### src/rtl/runner_pkg.sv
// rtl/runner_pkg.sv - shared types and helpers for the Runner game controller
//
// Purpose: game state encoding, BCD digit width and a width helper used to
// size the animation-frame and difficulty-step counters.
package runner_pkg;

  localparam int BCD_W = 4;

  typedef enum logic [1:0] {
    IDLE  = 2'd0,
    RUN   = 2'd1,
    PAUSE = 2'd2,
    OVER  = 2'd3
  } game_state_e;

  // Counter width for a modulo-n counter; never narrower than one bit.
  function automatic int frame_width(input int n);
    return (n <= 2) ? 1 : $clog2(n);
  endfunction

endpackage

### src/rtl/bcd_counter.sv
// rtl/bcd_counter.sv - multi-digit BCD up-counter that saturates at all nines
//
// Purpose: score counter for the Runner game.
// Ports:
//   clk    - counting clock
//   reset  - synchronous, active-high clear
//   clr    - synchronous clear (new game)
//   inc    - add one this tick (ignored once every digit is 9)
//   q      - BCD value, digit 0 in the low nibble
module bcd_counter
  import runner_pkg::*;
#(
  parameter int DIGITS = 4
) (
  input  logic                     clk,
  input  logic                     reset,
  input  logic                     clr,
  input  logic                     inc,
  output logic [BCD_W*DIGITS-1:0]  q
);

  logic [BCD_W*DIGITS-1:0] q_inc;
  logic                    all_nines;
  logic                    carry;

  // Ripple a carry from digit 0 upward; a digit at 9 wraps to 0 and passes
  // the carry on, any other digit absorbs it.
  always_comb begin
    q_inc     = q;
    all_nines = 1'b1;
    carry     = 1'b1;
    for (int i = 0; i < DIGITS; i++) begin
      if (q[i*BCD_W +: BCD_W] != 4'd9) begin
        all_nines = 1'b0;
      end
      if (carry) begin
        if (q[i*BCD_W +: BCD_W] == 4'd9) begin
          q_inc[i*BCD_W +: BCD_W] = 4'd0;
        end else begin
          q_inc[i*BCD_W +: BCD_W] = q[i*BCD_W +: BCD_W] + 4'd1;
          carry = 1'b0;
        end
      end
    end
  end

  always_ff @(posedge clk) begin
    if (reset || clr) begin
      q <= '0;
    end else if (inc && !all_nines) begin
      q <= q_inc;
    end
  end

endmodule

### src/rtl/runner_game_ctrl.sv
// rtl/runner_game_ctrl.sv - game-flow controller for the Runner game
//
// Purpose: IDLE/RUN/PAUSE/OVER state machine, scroll difficulty divisor that
// steps down to a floor, sprite animation frame, BCD score and high score.
// Ports:
//   clk_100ms  - 100 ms game tick
//   reset      - synchronous, active-high reset (also clears hi_score)
//   start      - start/restart level; only its rising edge acts
//   pause      - pause switch level
//   collision  - runner/obstacle hit level
//   state      - 0=IDLE 1=RUN 2=PAUSE 3=OVER
//   run_en     - high while in RUN
//   diff       - scroll clock divisor
//   frame      - current animation frame
//   score      - BCD score
//   hi_score   - BCD best score
//   new_record - the last finished game beat the previous best
module runner_game_ctrl
  import runner_pkg::*;
#(
  parameter int  DIFF_W       = 8,
  parameter int  DIFF_INIT    = 60,
  parameter int  DIFF_MIN     = 20,
  parameter int  DIFF_STEP    = 4,
  parameter int  STEP_PERIOD  = 50,
  parameter int  N_FRAMES     = 2,
  parameter int  SCORE_DIGITS = 4,
  localparam int FRAME_W      = frame_width(N_FRAMES),
  localparam int SCORE_W      = BCD_W * SCORE_DIGITS
) (
  input  logic               clk_100ms,
  input  logic               reset,
  input  logic               start,
  input  logic               pause,
  input  logic               collision,
  output logic [1:0]         state,
  output logic               run_en,
  output logic [DIFF_W-1:0]  diff,
  output logic [FRAME_W-1:0] frame,
  output logic [SCORE_W-1:0] score,
  output logic [SCORE_W-1:0] hi_score,
  output logic               new_record
);

  localparam int STEP_W = frame_width(STEP_PERIOD);

  game_state_e       state_q, state_d;
  logic              start_q;
  logic              start_edge;
  logic [STEP_W-1:0] step_cnt;
  logic              game_init;
  logic              advance;
  logic              record;
  logic [DIFF_W:0]   diff_sub;
  logic [DIFF_W-1:0] diff_dec;

  assign start_edge = start & ~start_q;
  assign state      = state_q;

  // State register
  always_ff @(posedge clk_100ms) begin
    if (reset) begin
      state_q <= IDLE;
      run_en  <= 1'b0;
      start_q <= 1'b0;
    end else begin
      state_q <= state_d;
      run_en  <= (state_d == RUN);
      start_q <= start;
    end
  end

  // Next-state logic; collision outranks pause in RUN
  always_comb begin
    state_d = state_q;
    case (state_q)
      IDLE:    if (start_edge) state_d = RUN;
      RUN: begin
        if (collision)  state_d = OVER;
        else if (pause) state_d = PAUSE;
      end
      PAUSE:   if (!pause) state_d = RUN;
      OVER:    if (start_edge) state_d = RUN;
      default: state_d = IDLE;
    endcase
  end

  // Control outputs for the datapath
  always_comb begin
    game_init = 1'b0;
    advance   = 1'b0;
    record    = 1'b0;
    case (state_q)
      IDLE, OVER: game_init = start_edge;
      RUN: begin
        advance = !collision && !pause;
        // Packed BCD compares correctly as an unsigned integer.
        record  = collision && (score > hi_score);
      end
      default: ;
    endcase
  end

  // One extra bit catches underflow when diff is already below DIFF_STEP.
  always_comb begin
    diff_sub = {1'b0, diff} - (DIFF_W+1)'(DIFF_STEP);
    if (diff_sub[DIFF_W] || (diff_sub < (DIFF_W+1)'(DIFF_MIN))) begin
      diff_dec = DIFF_W'(DIFF_MIN);
    end else begin
      diff_dec = diff_sub[DIFF_W-1:0];
    end
  end

  always_ff @(posedge clk_100ms) begin
    if (reset) begin
      diff       <= DIFF_W'(DIFF_INIT);
      step_cnt   <= '0;
      frame      <= '0;
      hi_score   <= '0;
      new_record <= 1'b0;
    end else begin
      if (game_init) begin
        diff       <= DIFF_W'(DIFF_INIT);
        step_cnt   <= '0;
        frame      <= '0;
        new_record <= 1'b0;
      end else if (advance) begin
        frame <= (frame == FRAME_W'(N_FRAMES - 1)) ? '0 : frame + 1'b1;
        if (step_cnt == STEP_W'(STEP_PERIOD - 1)) begin
          step_cnt <= '0;
          diff     <= diff_dec;
        end else begin
          step_cnt <= step_cnt + 1'b1;
        end
      end
      if (record) begin
        hi_score   <= score;
        new_record <= 1'b1;
      end
    end
  end

  bcd_counter #(
    .DIGITS (SCORE_DIGITS)
  ) u_score (
    .clk   (clk_100ms),
    .reset (reset),
    .clr   (game_init),
    .inc   (advance),
    .q     (score)
  );

endmodule

### config.mk
export PLATFORM = asap7
export DESIGN_NAME = runner_game_ctrl
export DESIGN_NICKNAME = d
export VERILOG_FILES = /design/src/rtl/runner_pkg.sv /design/src/rtl/bcd_counter.sv /design/src/rtl/runner_game_ctrl.sv
export SDC_FILE = /design/constraint.sdc
export NUM_CORES = 1
export LEC_CHECK = 0
export ABC_CLOCK_PERIOD_IN_PS = 415
export BUFFER_PORTS_ARGS = -buffer_cell BUFx2_ASAP7_75t_R
export CORE_MARGIN = 0.5
export CORE_UTILIZATION = 58
export CORNER = TC
export CTS_CLUSTER_DIAMETER = 50
export DETAILED_ROUTE_END_ITERATION = 6
export GPL_ROUTABILITY_DRIVEN = 0
export GPL_TIMING_DRIVEN = 0
export PLACE_DENSITY = 0.82
export SYNTH_ARGS = -nofsm -noshare
export SYNTH_HDL_FRONTEND = slang
export SYNTH_SLANG_ARGS = --single-unit
### constraint.sdc
# times in ps, capacitances in fF
create_clock -name clk_100ms -period 415 [get_ports clk_100ms]
set_input_delay 83 -clock clk_100ms [delete_from_list [all_inputs] [get_ports clk_100ms]]
set_output_delay 83 -clock clk_100ms [all_outputs]
set_load 3 [all_outputs]
Yosys cells after proc, flatten, opt, wreduce, memory -nomap -nowiden
Index checks and enable logic that the tools add are counted.
- memory bits (read-only): 0
- memories kept: 0
- bits of input ports: 5
- register bits: 52
- logic and storage cells: 78
- bits in latches: 0
- bits in writable memories: 0
- $mul: 0
- divide/modulo/power cells: 0
- $lt $le $gt $ge: 2
- muxes and demuxes: 26
- bitwise logic cells: 2
- reductions and logical operators: 16
- eq/ne operators: 13
- shift-type cells: 0
- add/subtract/negate cells: 7
- operators with widths (kind ; count):
    adder 4 x 1 -> 4 bit, second input constant ; 4
    equality test 4 bit, second input constant ; 4
    greater-than comparator 16 bit ; 1
    2-to-1 mux 4 bit ; 4
    inequality test 4 bit, second input constant ; 4
    2-to-1 mux 1 bit ; 15
    < comparator 9 x 5 -> 1 bit, second input constant ; 1
    subtractor 8 x 3 -> 9 bit, second input constant ; 1
    2-to-1 mux 2 bit ; 4
    2-to-1 mux 8 bit ; 1
    AND reduction 2 bit ; 4
    adder 6 x 1 -> 6 bit, second input constant ; 1
    equality test 6 bit, second input constant ; 1
    2-to-1 mux 6 bit ; 1
    one-hot mux 2 bit (3 select lines) ; 1
    equality test 2 x 1 -> 1 bit, second input constant ; 2
    equality test 2 bit, second input constant ; 2
    OR reduction 2 bit ; 2
    logical AND 1 bit ; 3
    logical NOT 1 bit ; 3
    logical NOT 2 bit ; 1
    logical OR 1 bit ; 2
    nonzero test 2 bit ; 1
    adder 1 bit, second input constant ; 1
    2 further kinds ; 2

Depth between registers and ports, before layout
Gate-level depths: netlist of run 1.
- depth after elaboration: 8
- mapped depth: 10
- gate-level depth less buffers: 7

Cells and area by module
A second synthesis of run 1 with hierarchy kept.
- cell total of the unflattened synthesis: 342
- area, all modules: 42.763 um^2
- by module, submodules not included (module ; seq. area each (um^2) ; area an instance (um^2) ; instances ; cells an instance):
    runner_game_ctrl ; 9.914 ; 29.014 ; 1 ; 228
    bcd_counter ; 4.666 ; 13.749 ; 1 ; 114

Worst setup path after synthesis of run 1
Ideal clock, no wire load.
- kind: register to register
- start: reg u_score.q[3]
- end: reg hi_score[2]
- stages on the path, launching flop included: 9
- arrival: 313.5 ps
- setup slack: 80.2 ps
- library setup time: 21.4 ps
- required time: 393.6 ps
- clock period less this slack: 334.8 ps
- cell sequence: DFFHQNx1 XNOR2x2 OA211x2 OA21x2 OAI21x1 AOI211x1 BUFx2 OA21x2 AOI211x1
- word-level cells in the longest chain between the ends: 3
- ends and longest elaborated chain (what ; RTL line ; text):
    from (decl) ; bcd_counter.sv:19 ; output logic [BCD_W*DIGITS-1:0] q
    from (signal assigned) ; bcd_counter.sv:51 ; q <= q_inc;
    greater-than comparator 16 bit ; runner_game_ctrl.sv:98 ; record = collision && (score > hi_score);
    logical AND 1 bit ; runner_game_ctrl.sv:98 ;
    2-to-1 mux 1 bit ; runner_game_ctrl.sv:93 ; case (state_q)
    to (signal assigned) ; runner_game_ctrl.sv:137 ; hi_score <= score;
    to (decl) ; runner_game_ctrl.sv:41 ; output logic [SCORE_W-1:0] hi_score,
No other way between the ends.
A chain may end at the register's enable or synchronous reset.

Final worst setup path of run 1
- start: reg u_score.q[3]
- end: reg hi_score[12]
Same word-level chain as after synthesis.

==> results of run 1 <==
-- final cells by class --
type,instances,area [sq um]
clock inverter,1,0.0729
multi-input combinational,213,23.8
inverter,47,2.10
timing repair buffer,46,3.35
sequential,50,14.6
fill,385,22.0
buffer,21,1.97
clock buffer,7,1.24
tap,62,1.81
tie,2,0.0875
-- cells in the final DEF (no fill, tap or decap), drive strengths merged --
cell and instances:
AND5 2, AOI22 6, AOI21 5, INV 48, AO22 2, OR3 20
NAND2 24, OA21 26, AND3 15, AOI211 14, OR5 2, OAI21 5
TIELO 2, DFFHQN 50, OR2 6, OAI22 2, NOR2 6, OA211 12
MAJ 2, AO21 5, BUF 74, AO221 3, AND2 19, AND4 10
XOR2 1, OR4 7, XNOR2 19
-- flip-flops by register name, indices dropped and copies added, names as in the netlist, 2 cells and up --
name / cells
diff: 6
u_score.q: 16
hi_score: 16
step_cnt: 6
state: 2
-- per-layer routing --
metal | part of all wire [%] | wire (um) | global-route usage [%]
M6 | 0 | 0 | 0
M3 | 47 | 361 | 20.8
M2 | 42 | 316 | 26.6
M4 | 8.9 | 68 | 2.39
M5 | 1.8 | 14 | 2.20
M7 | 0 | 0 | 0
-- how the worst min path moves through the flow --
stage	from	endpoint	slack (ps)	cells past startpoint
floorplan	new_record	new_record	51	1
global placement	new_record	new_record	52	1
detailed placement	new_record	new_record	53	1
CTS	start	start_q	38	2
global route	start	start_q	36	2
finish	start	start_q	39	2
-- where the power goes --
group,switching [W],internal [W]
combinational,0.0000269,0.0000253
sequential,0.00000471,0.000148
clock,0.0000492,0.0000610
total,0.0000808,0.000235
-- kinds of logic (layout without fill, tap and decap cells) --
logic type / count (synthesis) / in the layout / share of synthesized area, %
other: 1 / 2 / 0.103
and+or+nand+nor: 111 / 111 / 24.3
AOI/OAI and AO/OA: 80 / 80 / 23.5
DFF: 50 / 50 / 34.3
adders and majority gates: 2 / 2 / 0.618
xor gates and xnor gates: 20 / 20 / 7.59
buffers and inverters: 68 / 122 / 9.58
-- through the flow --
stage	setup WS [ps]	utilization [%]	instances	total power [W]
floorplan	80.2	-	333	0.000202
global placement	58.0	67.2	441	0.000211
detailed placement	53.2	67.2	441	0.000212
CTS	44.1	69.0	449	0.000316
global route	31.1	69.0	449	0.000322
finish	43.6	69.0	449	0.000316
-- worst max-delay path: cells and delay by family, from the launching register on --
kind | cells | cell delay, ps
AOI/OAI and AO/OA | 6 | 174
DFF | 1 | 81
buffers and inverters | 1 | 57
xor gates and xnor gates | 1 | 42
==> impl_metrics.csv, run 1 <==
group,metric,value,unit
run_status,outcome,"complete, no violations",
sta,post-route-period-util,89.5,%
setup_path,start_kind,"flip-flop",
synthesis,synth_async_sr_flop_share,0,%
synthesis,post-synth-top-count-cell,"DFFHQNx1_ASAP7_75t_R",
sta,timing.clock.skew,7.32,ps
setup_path,worst_r2r_endpoint,"hi_score[12]",
final_layout,antennaDiodeCount,0,
setup_path,critical-path-max-stage-delay,81,ps
detailed_routing,firstDrtPassIters,4,
clocking,cts_root_buf,"BUFx2_ASAP7_75t_R",
clocking,clkLatencyLatePin,60,ps
sta,timing.setup.tns,0,ps
detailed_routing,dr.first_iter.drc_count,75,
detailed_routing,drt_drc_violations_left,0,
global_routing,largest_net_degree_at_the_start_of_global_routing,17,
sta,slew_headroom,66.3,%
clocking,cts-resized-gates,0,
sta,whs,39.0,ps
clocking,post_cts_hold_buffer_count,0,
sta,rsz0062_at_grt,"no",
synthesis,postSynthRegisterBits,50,
floorplanning,core_region_area,71.0,sq um
floorplanning,pin_count,50,
floorplanning,fp.dieArea,91.3,sq um
detailed_routing,wire_per_inst,1.69,um
power_and_ir_drop,max-vdd-ir-drop,3.07,mV
setup_path,worst-setup-path-type,"reg2reg",
sta,clock.fmax,2.69,GHz
setup_path,worst_path_max_delay_cell,"DFFHQNx1_ASAP7_75t_R",
clocking,clk_path_buf_depth,2,
sta,worst_slew_pin_slew,108,ps
setup_path,path_max_fanout,10,
setup_path,r2r_start,"u_score.q[3]",
setup_path,crit_path_end,"hi_score[12]",
detailed_routing,via_per_inst,6.80,
floorplanning,placementRows,31,
clocking,clock-sinks,50,
sta,fin_crit,371,ps
clocking,clock_tree.htree_level_count,2,
floorplanning,floorplan.die.height,9.56,um
final_layout,area_growth_syn_to_layout,15.4,%
synthesis,synth_area_leaders,"DFFHQNx1_ASAP7_75t_R (34%), XNOR2x2_ASAP7_75t_R (6.8%), OA21x2_ASAP7_75t_R (6.3%)",
detailed_routing,count_of_antenna_violating_nets_left_after_detailed_routing,0,
clocking,tritoncts.num_buffers,5,
final_layout,layout.cell_area.non_filler,49.0,sq um
synthesis,netlist.top_cell.by_area,"DFFHQNx1_ASAP7_75t_R",
synthesis,syn-instance-count,332,
place,dpl-instance-area,47.7,sq um
detailed_routing,drt-total-wl,761,um
synthesis,synth-seq-area-share,34.3,%
clocking,post_cts_setup_repair_bufs,0,
job,cap_violations,0,
setup_path,worst_r2r_setup_slack,44,ps
sta,final_max_slew_viol_count,0,
power_and_ir_drop,leakagePower,52.0,nW
global_routing,global_route.usage.total,10.7,%
floorplanning,dieWidth,9.56,um
final_layout,drive_above_1_share,42.4,%
clocking,clkTransAtPathRegs,47,ps
setup_path,timing.critical_path.required,457,ps
place,port-buffer-count,46,
global_routing,number_of_global_route_vias_before_repair,2719,
synthesis,synthesis.yosys.warnings,1,
synthesis,synth-main-ff-cell,"DFFHQNx1_ASAP7_75t_R",
setup_path,reg2regPathDepth,8,
synthesis,netlist_area_pre_place,42.5,sq um
sta,setup_viol_count_final,0,
synthesis,ys_top_cells_by_count,"DFFHQNx1_ASAP7_75t_R (50), INVx1_ASAP7_75t_R (44), OA21x2_ASAP7_75t_R (26), NAND2x1_ASAP7_75t_R (24), OR3x1_ASAP7_75t_R (20)",
setup_path,timing.critical_path.to_type,"flip-flop",
min_path,min-delay-path-class,"in2reg",
place,final_hpwl_dp,572,um
power_and_ir_drop,power_per_cell_area,6440,nW/um^2
global_routing,wire_length_of_the_first_global_routing_pass,1230,um
detailed_routing,num_vias,3051,
clocking,tritoncts,"done",
global_routing,globalRoute.totalOverflow,0,
final_layout,final_nets,391,
synthesis,yosysUniqueCellTypes,34,
floorplanning,initial_core_util,59.8,%
synthesis,synthesis.area_per_instance,0.128,sq um
sta,hold_violations,0,
setup_path,cp_data_arrival_time,414,ps
setup_path,crit_start,"u_score.q[3]",
synthesis,post-synth-top-area-fraction,34.3,%
setup_path,cp_cell_sequence,"XNOR2x2 > OA211x2 > OA21x2 > OAI21x1 > AOI211x1 > BUFx2 > OA21x2 > AOI211x1",
Note: power is estimated with default switching activity, not from simulation.
==> inputs of run 2 (changes only) <==
--- a/config.mk
+++ b/config.mk
@@ -5,16 +5,16 @@
 export SDC_FILE = /design/constraint.sdc
 export NUM_CORES = 1
 export LEC_CHECK = 0
+export ABC_AREA = 1
 export ABC_CLOCK_PERIOD_IN_PS = 415
 export BUFFER_PORTS_ARGS = -buffer_cell BUFx2_ASAP7_75t_R
 export CORE_MARGIN = 0.5
-export CORE_UTILIZATION = 58
+export CORE_UTILIZATION = 60
 export CORNER = TC
-export CTS_CLUSTER_DIAMETER = 50
 export DETAILED_ROUTE_END_ITERATION = 6
 export GPL_ROUTABILITY_DRIVEN = 0
 export GPL_TIMING_DRIVEN = 0
-export PLACE_DENSITY = 0.82
+export PLACE_DENSITY = 0.83
 export SYNTH_ARGS = -nofsm -noshare
 export SYNTH_HDL_FRONTEND = slang
 export SYNTH_SLANG_ARGS = --single-unit
==> impl_metrics.csv, run 2 <==
group,metric,value,unit
clocking,clock-sinks,50,
synthesis,synthesis.yosys.warnings,1,
final_layout,fill_cells,509,
detailed_routing,wire_per_inst,1.62,um
floorplanning,pin_count,50,
final_layout,multi_input_comb_area,35.2,sq um
synthesis,synthesis.area_per_instance,0.123,sq um
setup_path,cp_data_arrival_time,371,ps
global_routing,largest_net_degree_at_the_start_of_global_routing,15,
global_routing,global_route.usage.total,10.8,%
place,final_hpwl_dp,758,um
setup_path,crit_start,"hi_score[7]",
power_and_ir_drop,netSwitchingFraction,25.2,%
synthesis,post-synth-top-area-fraction,25.6,%
sta,timing.setup.tns,0,ps
detailed_routing,count_of_antenna_violating_nets_left_after_detailed_routing,0,
clocking,tritoncts.num_buffers,5,
detailed_routing,firstDrtPassIters,3,
setup_path,r2r_start,"hi_score[7]",
clocking,clkTransAtPathRegs,46,ps
power_and_ir_drop,power.combinational.fraction,10.7,%
synthesis,synth_area_leaders,"DFFHQNx1_ASAP7_75t_R (26%), AOI21x1_ASAP7_75t_R (11%), OAI21x1_ASAP7_75t_R (8.4%)",
final_layout,layout.cells.most_common,"BUFx2_ASAP7_75t_R",
power_and_ir_drop,leakagePower,69.7,nW
synthesis,synth-main-ff-cell,"DFFHQNx1_ASAP7_75t_R",
clocking,clock_tree.htree_level_count,2,
clocking,post_cts_setup_repair_bufs,0,
power_and_ir_drop,switching_power,0.0000649,W
setup_path,timing.critical_path.required,457,ps
power_and_ir_drop,power.total,0.000258,W
sta,clock.fmax,3.04,GHz
place,preCtsSetupSlack,85.6,ps
synthesis,post-synth-top-count-cell,"AOI21x1_ASAP7_75t_R",
clocking,post_cts_hold_buffer_count,0,
floorplanning,dieWidth,10.7,um
synthesis,combinational_family_with_the_most_area_after_synthesis,"simple AND/OR/NAND/NOR gates",
detailed_routing,num_vias,3841,
synthesis,postSynthRegisterBits,50,
floorplanning,initial_core_util,62.4,%
place,dp.cells,581,
final_layout,reg.largest.list,"hi_score (16), u_score.q (16)",
power_and_ir_drop,power_frac_clock,32.7,%
synthesis,netlist_area_pre_place,57.0,sq um
setup_path,worst-setup-path-type,"reg2reg",
setup_path,path_max_fanout,10,
setup_path,start_kind,"flip-flop",
sta,whs,36.0,ps
min_path,hold-path-cell-count,2,
global_routing,globalRoute.totalOverflow,0,
clocking,tritoncts,"done",
final_layout,final_nets,523,
floorplanning,fp.dieArea,115,sq um
power_and_ir_drop,internal_power,0.000193,W
final_layout,drive_above_1_share,33.0,%
detailed_routing,drt-total-wl,955,um
power_and_ir_drop,power_per_cell_area,4070,nW/um^2
floorplanning,core_region_area,91.3,sq um
sta,setup_viol_count_final,0,
sta,fin_crit,329,ps
final_layout,antennaDiodeCount,0,
job,cap_violations,0,
sta,post-route-period-util,79.3,%
power_and_ir_drop,power.share.sequential,56.5,%
detailed_routing,dr.first_iter.drc_count,96,
final_layout,commonest_cells_after_routing_fill_and_taps_aside,"BUFx2_ASAP7_75t_R (62), AOI21x1_ASAP7_75t_R (56), DFFHQNx1_ASAP7_75t_R (50), NAND2x1_ASAP7_75t_R (47), INVx1_ASAP7_75t_R (44)",
min_path,min_from,"start",
synthesis,syn-instance-count,464,
setup_path,timing.critical_path.to_type,"flip-flop",
synthesis,synth-seq-area-share,25.6,%
final_layout,instances_no_fill,588,
final_layout,area_growth_syn_to_layout,11.1,%
floorplanning,placementRows,35,
floorplanning,floorplan.die.height,10.7,um
synthesis,yosys.area_share.adder,0,%
place,port-buffer-count,46,
sta,worst_slew_pin_slew,92.9,ps
synthesis,synth_async_sr_flop_share,0,%
synthesis,yosysUniqueCellTypes,37,
run_status,outcome,"complete, no violations",
clocking,cts_root_buf,"BUFx2_ASAP7_75t_R",
detailed_routing,drt_drc_violations_left,0,
sta,final_max_slew_viol_count,0,
clocking,cts-resized-gates,0,
global_routing,wire_length_of_the_first_global_routing_pass,1620,um
clocking,clkLatencyLatePin,59,ps
sta,slew_headroom,71.0,%
setup_path,reg2regPathDepth,9,
clocking,clk_path_buf_depth,2,
synthesis,synth_compound_area_share,24.1,%
synthesis,netlist.top_cell.by_area,"DFFHQNx1_ASAP7_75t_R",
final_layout,regArea,14.6,sq um
detailed_routing,via_per_inst,6.53,
sta,rsz0062_at_grt,"no",
sta,hold_violations,0,
sta,setup_slack,85.9,ps
synthesis,synth_simple_gate_area_share,29.2,%
min_path,min-delay-path-class,"in2reg",
global_routing,number_of_global_route_vias_before_repair,3678,
power_and_ir_drop,max-vdd-ir-drop,1.82,mV
synthesis,synth-xor-area-share,8.49,%
synthesis,ys_top_cells_by_count,"AOI21x1_ASAP7_75t_R (56), DFFHQNx1_ASAP7_75t_R (50), NAND2x1_ASAP7_75t_R (47), INVx1_ASAP7_75t_R (44)",
sta,timing.clock.skew,6.55,ps
-- run 2: cell types whose count changed in the layout (fill, tap and decap cells not counted), sizes merged, moves of 10 or more --
cell / change
OA211: -10
AOI21: +51
NAND2: +29
OR3: -12
OA21: -18
AOI211: -12
XOR2: +15
NOR2: +37
NAND3: +24
INV: +26
OAI21: +36
-- run 2: power groups by stage --
| stage | clock network, W | logic, W | registers (W) |
|---|---|---|---|
| 2_1_floorplan | 0 | 0.0000228 | 0.000152 |
| 3_3_place_gp | 0 | 0.0000274 | 0.000152 |
| 3_5_place_dp | 0 | 0.0000277 | 0.000152 |
| 4_1_cts | 0.0000853 | 0.0000278 | 0.000146 |
| 5_1_grt | 0.0000882 | 0.0000288 | 0.000146 |
| 6_report | 0.0000844 | 0.0000277 | 0.000146 |
-- run 2: cell type report --
type,instances,share of cell area (%)
Multi-Input combinational cell,312,55.6
Clock buffer,7,1.38
Timing Repair Buffer,46,5.30
Sequential cell,50,23.0
Inverter,74,6.19
Tap cell,70,3.22
Tie cell,2,0.138
Buffer,27,5.16
-- run 2: logic make-up after synthesis --
group / count (synthesis)
AND/OR/NAND/NOR: 162
flip-flops: 50
AO/OA/AOI/OAI: 120
buffers and inverters: 101
other: 1
XOR/XNOR: 30
-- run 2: worst paths after layout --
path         slack, ps      endpoint
min                 36       start_q
max                 86  hi_score[13]
min reg2reg         53    new_record
max reg2reg         86  hi_score[13]
-- run 2: stage by stage --
step	util [%]	cell area [sq um]
after floorplan	-	57.1
after global placement	68.4	62.4
after detailed placement	68.4	62.4
after CTS	69.3	63.3
after global routing	69.3	63.3
final	69.3	63.3
-- run 2: layer usage --
layer	part of all wire (%)	wire length [um]	GRT usage (%)	up-vias
M5	2.8	27	2.53	0
M6	0	0	0	0
M1	-	-	-	1577
M2	39	368	24.0	2075
M3	53	503	23.7	150
M4	5.9	56	1.98	39
M7	0	0	0	-
-- run 2: worst max-delay path, cell delays in order (launching register included) --
cell	delay (ps)
DFFHQNx1_ASAP7_75t_R	78
XNOR2x2_ASAP7_75t_R	46
NAND2x1_ASAP7_75t_R	19
NOR2x1_ASAP7_75t_R	27
INVx2_ASAP7_75t_R	17
OAI21x1_ASAP7_75t_R	12
AOI21x1_ASAP7_75t_R	43
BUFx6f_ASAP7_75t_R	38
OAI21x1_ASAP7_75t_R	14
AOI21x1_ASAP7_75t_R	12
==> inputs of run 3 (changes only) <==
--- a/config.mk
+++ b/config.mk
@@ -5,16 +5,16 @@
 export SDC_FILE = /design/constraint.sdc
 export NUM_CORES = 1
 export LEC_CHECK = 0
-export ABC_AREA = 1
-export ABC_CLOCK_PERIOD_IN_PS = 415
+export ABC_AREA = 0
+export ABC_CLOCK_PERIOD_IN_PS = 320
 export BUFFER_PORTS_ARGS = -buffer_cell BUFx2_ASAP7_75t_R
 export CORE_MARGIN = 0.5
-export CORE_UTILIZATION = 60
+export CORE_UTILIZATION = 58
 export CORNER = TC
 export DETAILED_ROUTE_END_ITERATION = 6
 export GPL_ROUTABILITY_DRIVEN = 0
 export GPL_TIMING_DRIVEN = 0
-export PLACE_DENSITY = 0.83
+export PLACE_DENSITY = 0.82
 export SYNTH_ARGS = -nofsm -noshare
 export SYNTH_HDL_FRONTEND = slang
 export SYNTH_SLANG_ARGS = --single-unit
==> constraint.sdc (replaced) <==
# times in ps, capacitances in fF
create_clock -name clk_100ms -period 320 [get_ports clk_100ms]
set_input_delay 64 -clock clk_100ms [delete_from_list [all_inputs] [get_ports clk_100ms]]
set_output_delay 64 -clock clk_100ms [all_outputs]
set_load 3 [all_outputs]
==> impl_metrics.csv, run 3 (synthesized netlist as in run 1, its figures left out) <==
group,metric,value,unit
global_routing,largest_net_degree_at_the_start_of_global_routing,16,
floorplanning,fp.dieArea,91.3,sq um
final_layout,final_nets,421,
place,preCtsSetupSlack,-41.8,ps
sta,fin_crit,334,ps
floorplanning,core_region_area,71.0,sq um
sta,setup_slack,-14.3,ps
clocking,clock-sinks,50,
setup_path,worst_r2r_setup_slack,-14,ps
detailed_routing,m4_length,67,um
detailed_routing,firstDrtPassIters,4,
power_and_ir_drop,power_per_cell_area,7740,nW/um^2
clocking,cts_root_buf,"BUFx2_ASAP7_75t_R",
sta,rsz0062_at_grt,"yes",
floorplanning,dieWidth,9.56,um
clocking,clkTransAtPathRegs,47,ps
sta,final_max_slew_viol_count,0,
global_routing,wire_length_of_the_first_global_routing_pass,1320,um
sta,hold_violations,0,
place,final_hpwl_dp,579,um
global_routing,globalRoute.totalOverflow,0,
place,port-buffer-count,46,
clocking,clk_path_buf_depth,2,
job,cap_violations,0,
place,dp.cells,441,
final_layout,drive_above_1_share,47.7,%
detailed_routing,wire_per_inst,1.72,um
detailed_routing,num_vias,3193,
clocking,clkLatencyLatePin,59,ps
setup_path,path_max_fanout,6,
sta,setup_viol_count_final,18,
floorplanning,pin_count,50,
sta,whs,19.9,ps
sta,timing.setup.tns,-167,ps
final_layout,layout.cells.most_common,"BUFx2_ASAP7_75t_R",
setup_path,start_kind,"flip-flop",
min_path,hold-path-cell-count,2,
setup_path,worst_r2r_endpoint,"hi_score[13]",
sta,clock.fmax,2.99,GHz
setup_path,reg2regPathDepth,9,
floorplanning,placementRows,31,
detailed_routing,m2Wirelength,318,um
detailed_routing,count_of_antenna_violating_nets_left_after_detailed_routing,0,
detailed_routing,via_per_inst,6.67,
detailed_routing,drt-total-wl,824,um
final_layout,instances_no_fill,479,
setup_path,r2r_start,"u_score.q[4]",
power_and_ir_drop,leakagePower,58.9,nW
setup_path,cp_data_arrival_time,394,ps
power_and_ir_drop,power.total,0.000401,W
setup_path,crit_start,"u_score.q[4]",
min_path,min_from,"start",
sta,post-route-period-util,104,%
final_layout,antennaDiodeCount,0,
run_status,failing_checks,"setup timing",
setup_path,timing.critical_path.to_type,"flip-flop",
min_path,min_delay_worst_endpoint,"start_q",
detailed_routing,drt_drc_violations_left,0,
sta,worst_slew_pin_slew,65.8,ps
final_layout,area_growth_syn_to_layout,21.9,%
global_routing,number_of_global_route_vias_before_repair,2977,
min_path,min-delay-path-class,"in2reg",
clocking,tritoncts,"done",
clocking,clock_tree.htree_level_count,2,
setup_path,worst-setup-path-type,"reg2reg",
final_layout,fill_cells,378,
run_status,outcome,"finished with violations",
final_layout,reg.largest.list,"hi_score (16), u_score.q (16)",
sta,slew_headroom,79.4,%
sta,timing.clock.skew,5.79,ps
floorplanning,floorplan.die.height,9.56,um
floorplanning,initial_core_util,59.8,%
global_routing,global_route.usage.total,11.5,%
detailed_routing,m3RoutedLength,418,um
clocking,tritoncts.num_buffers,5,
setup_path,timing.critical_path.required,380,ps
final_layout,commonest_cells_after_routing_fill_and_taps_aside,"BUFx2_ASAP7_75t_R (61), DFFHQNx1_ASAP7_75t_R (50), INVx1_ASAP7_75t_R (41), BUFx3_ASAP7_75t_R (34), OA21x2_ASAP7_75t_R (26)",
power_and_ir_drop,max-vdd-ir-drop,3.02,mV
detailed_routing,dr.first_iter.drc_count,58,
run 3: worst max path at each step:
stage,end,slack (ps),depth (start not counted)
finish,hi_score[13],-14,9
global route,hi_score[10],-21,8
CTS,hi_score[5],-13,9
detailed placement,hi_score[14],-42,9
global placement,hi_score[9],-38,8
floorplan,hi_score[3],-9,9
run 3: report_power, final:
| group | switching [W] | internal (W) |
|---|---|---|
| registers | 0.00000465 | 0.000192 |
| logic | 0.0000386 | 0.0000384 |
| clock network | 0.0000609 | 0.0000656 |
run 3: through the flow:
step,util (%),instance area (sq um)
2_1_floorplan,-,42.6
3_3_place_gp,67.3,47.7
3_5_place_dp,67.3,47.7
4_1_cts,71.9,51.0
5_1_grt,72.9,51.7
6_report,72.9,51.7
run 3: area by class of cell:
class | instances | area, sq um | area share (%)
Timing Repair Buffer | 78 | 6.21 | 12.0
Multi-Input combinational cell | 213 | 23.8 | 46.0
Tie cell | 2 | 0.0875 | 0.169
Buffer | 19 | 1.98 | 3.83
Inverter | 47 | 2.16 | 4.17
Sequential cell | 50 | 14.6 | 28.2
Tap cell | 62 | 1.81 | 3.49
Clock buffer | 8 | 1.12 | 2.17
run 3: critical path: stages, from the launching register on:
cell and delay [ps]:
DFFHQNx1_ASAP7_75t_R 61, BUFx6f_ASAP7_75t_R 21, XNOR2x2_ASAP7_75t_R 27, AND4x2_ASAP7_75t_R 39, AND5x2_ASAP7_75t_R 37, NAND2x1_ASAP7_75t_R 10
OA211x2_ASAP7_75t_R 49, BUFx3_ASAP7_75t_R 27, OR3x1_ASAP7_75t_R 27, OA211x2_ASAP7_75t_R 35
run 3: timing repair:
item / in CTS / in global routing
resized for setup: 7 / 5
setup buffers: 24 / 8
hold buffers: 0 / 0
endpoints found under the setup margin: 25 / 22
pin swaps: 10 / 6
cloned: 0 / 0
run 3: routing by layer:
layer	part of all wire, %	track usage (%)	up-vias
M7	0	0	-
M6	0	0	0
M5	2.3	3.02	0
M4	8.1	2.44	26
M3	51	24.3	140
M2	39	25.8	1732
M1	-	-	1295
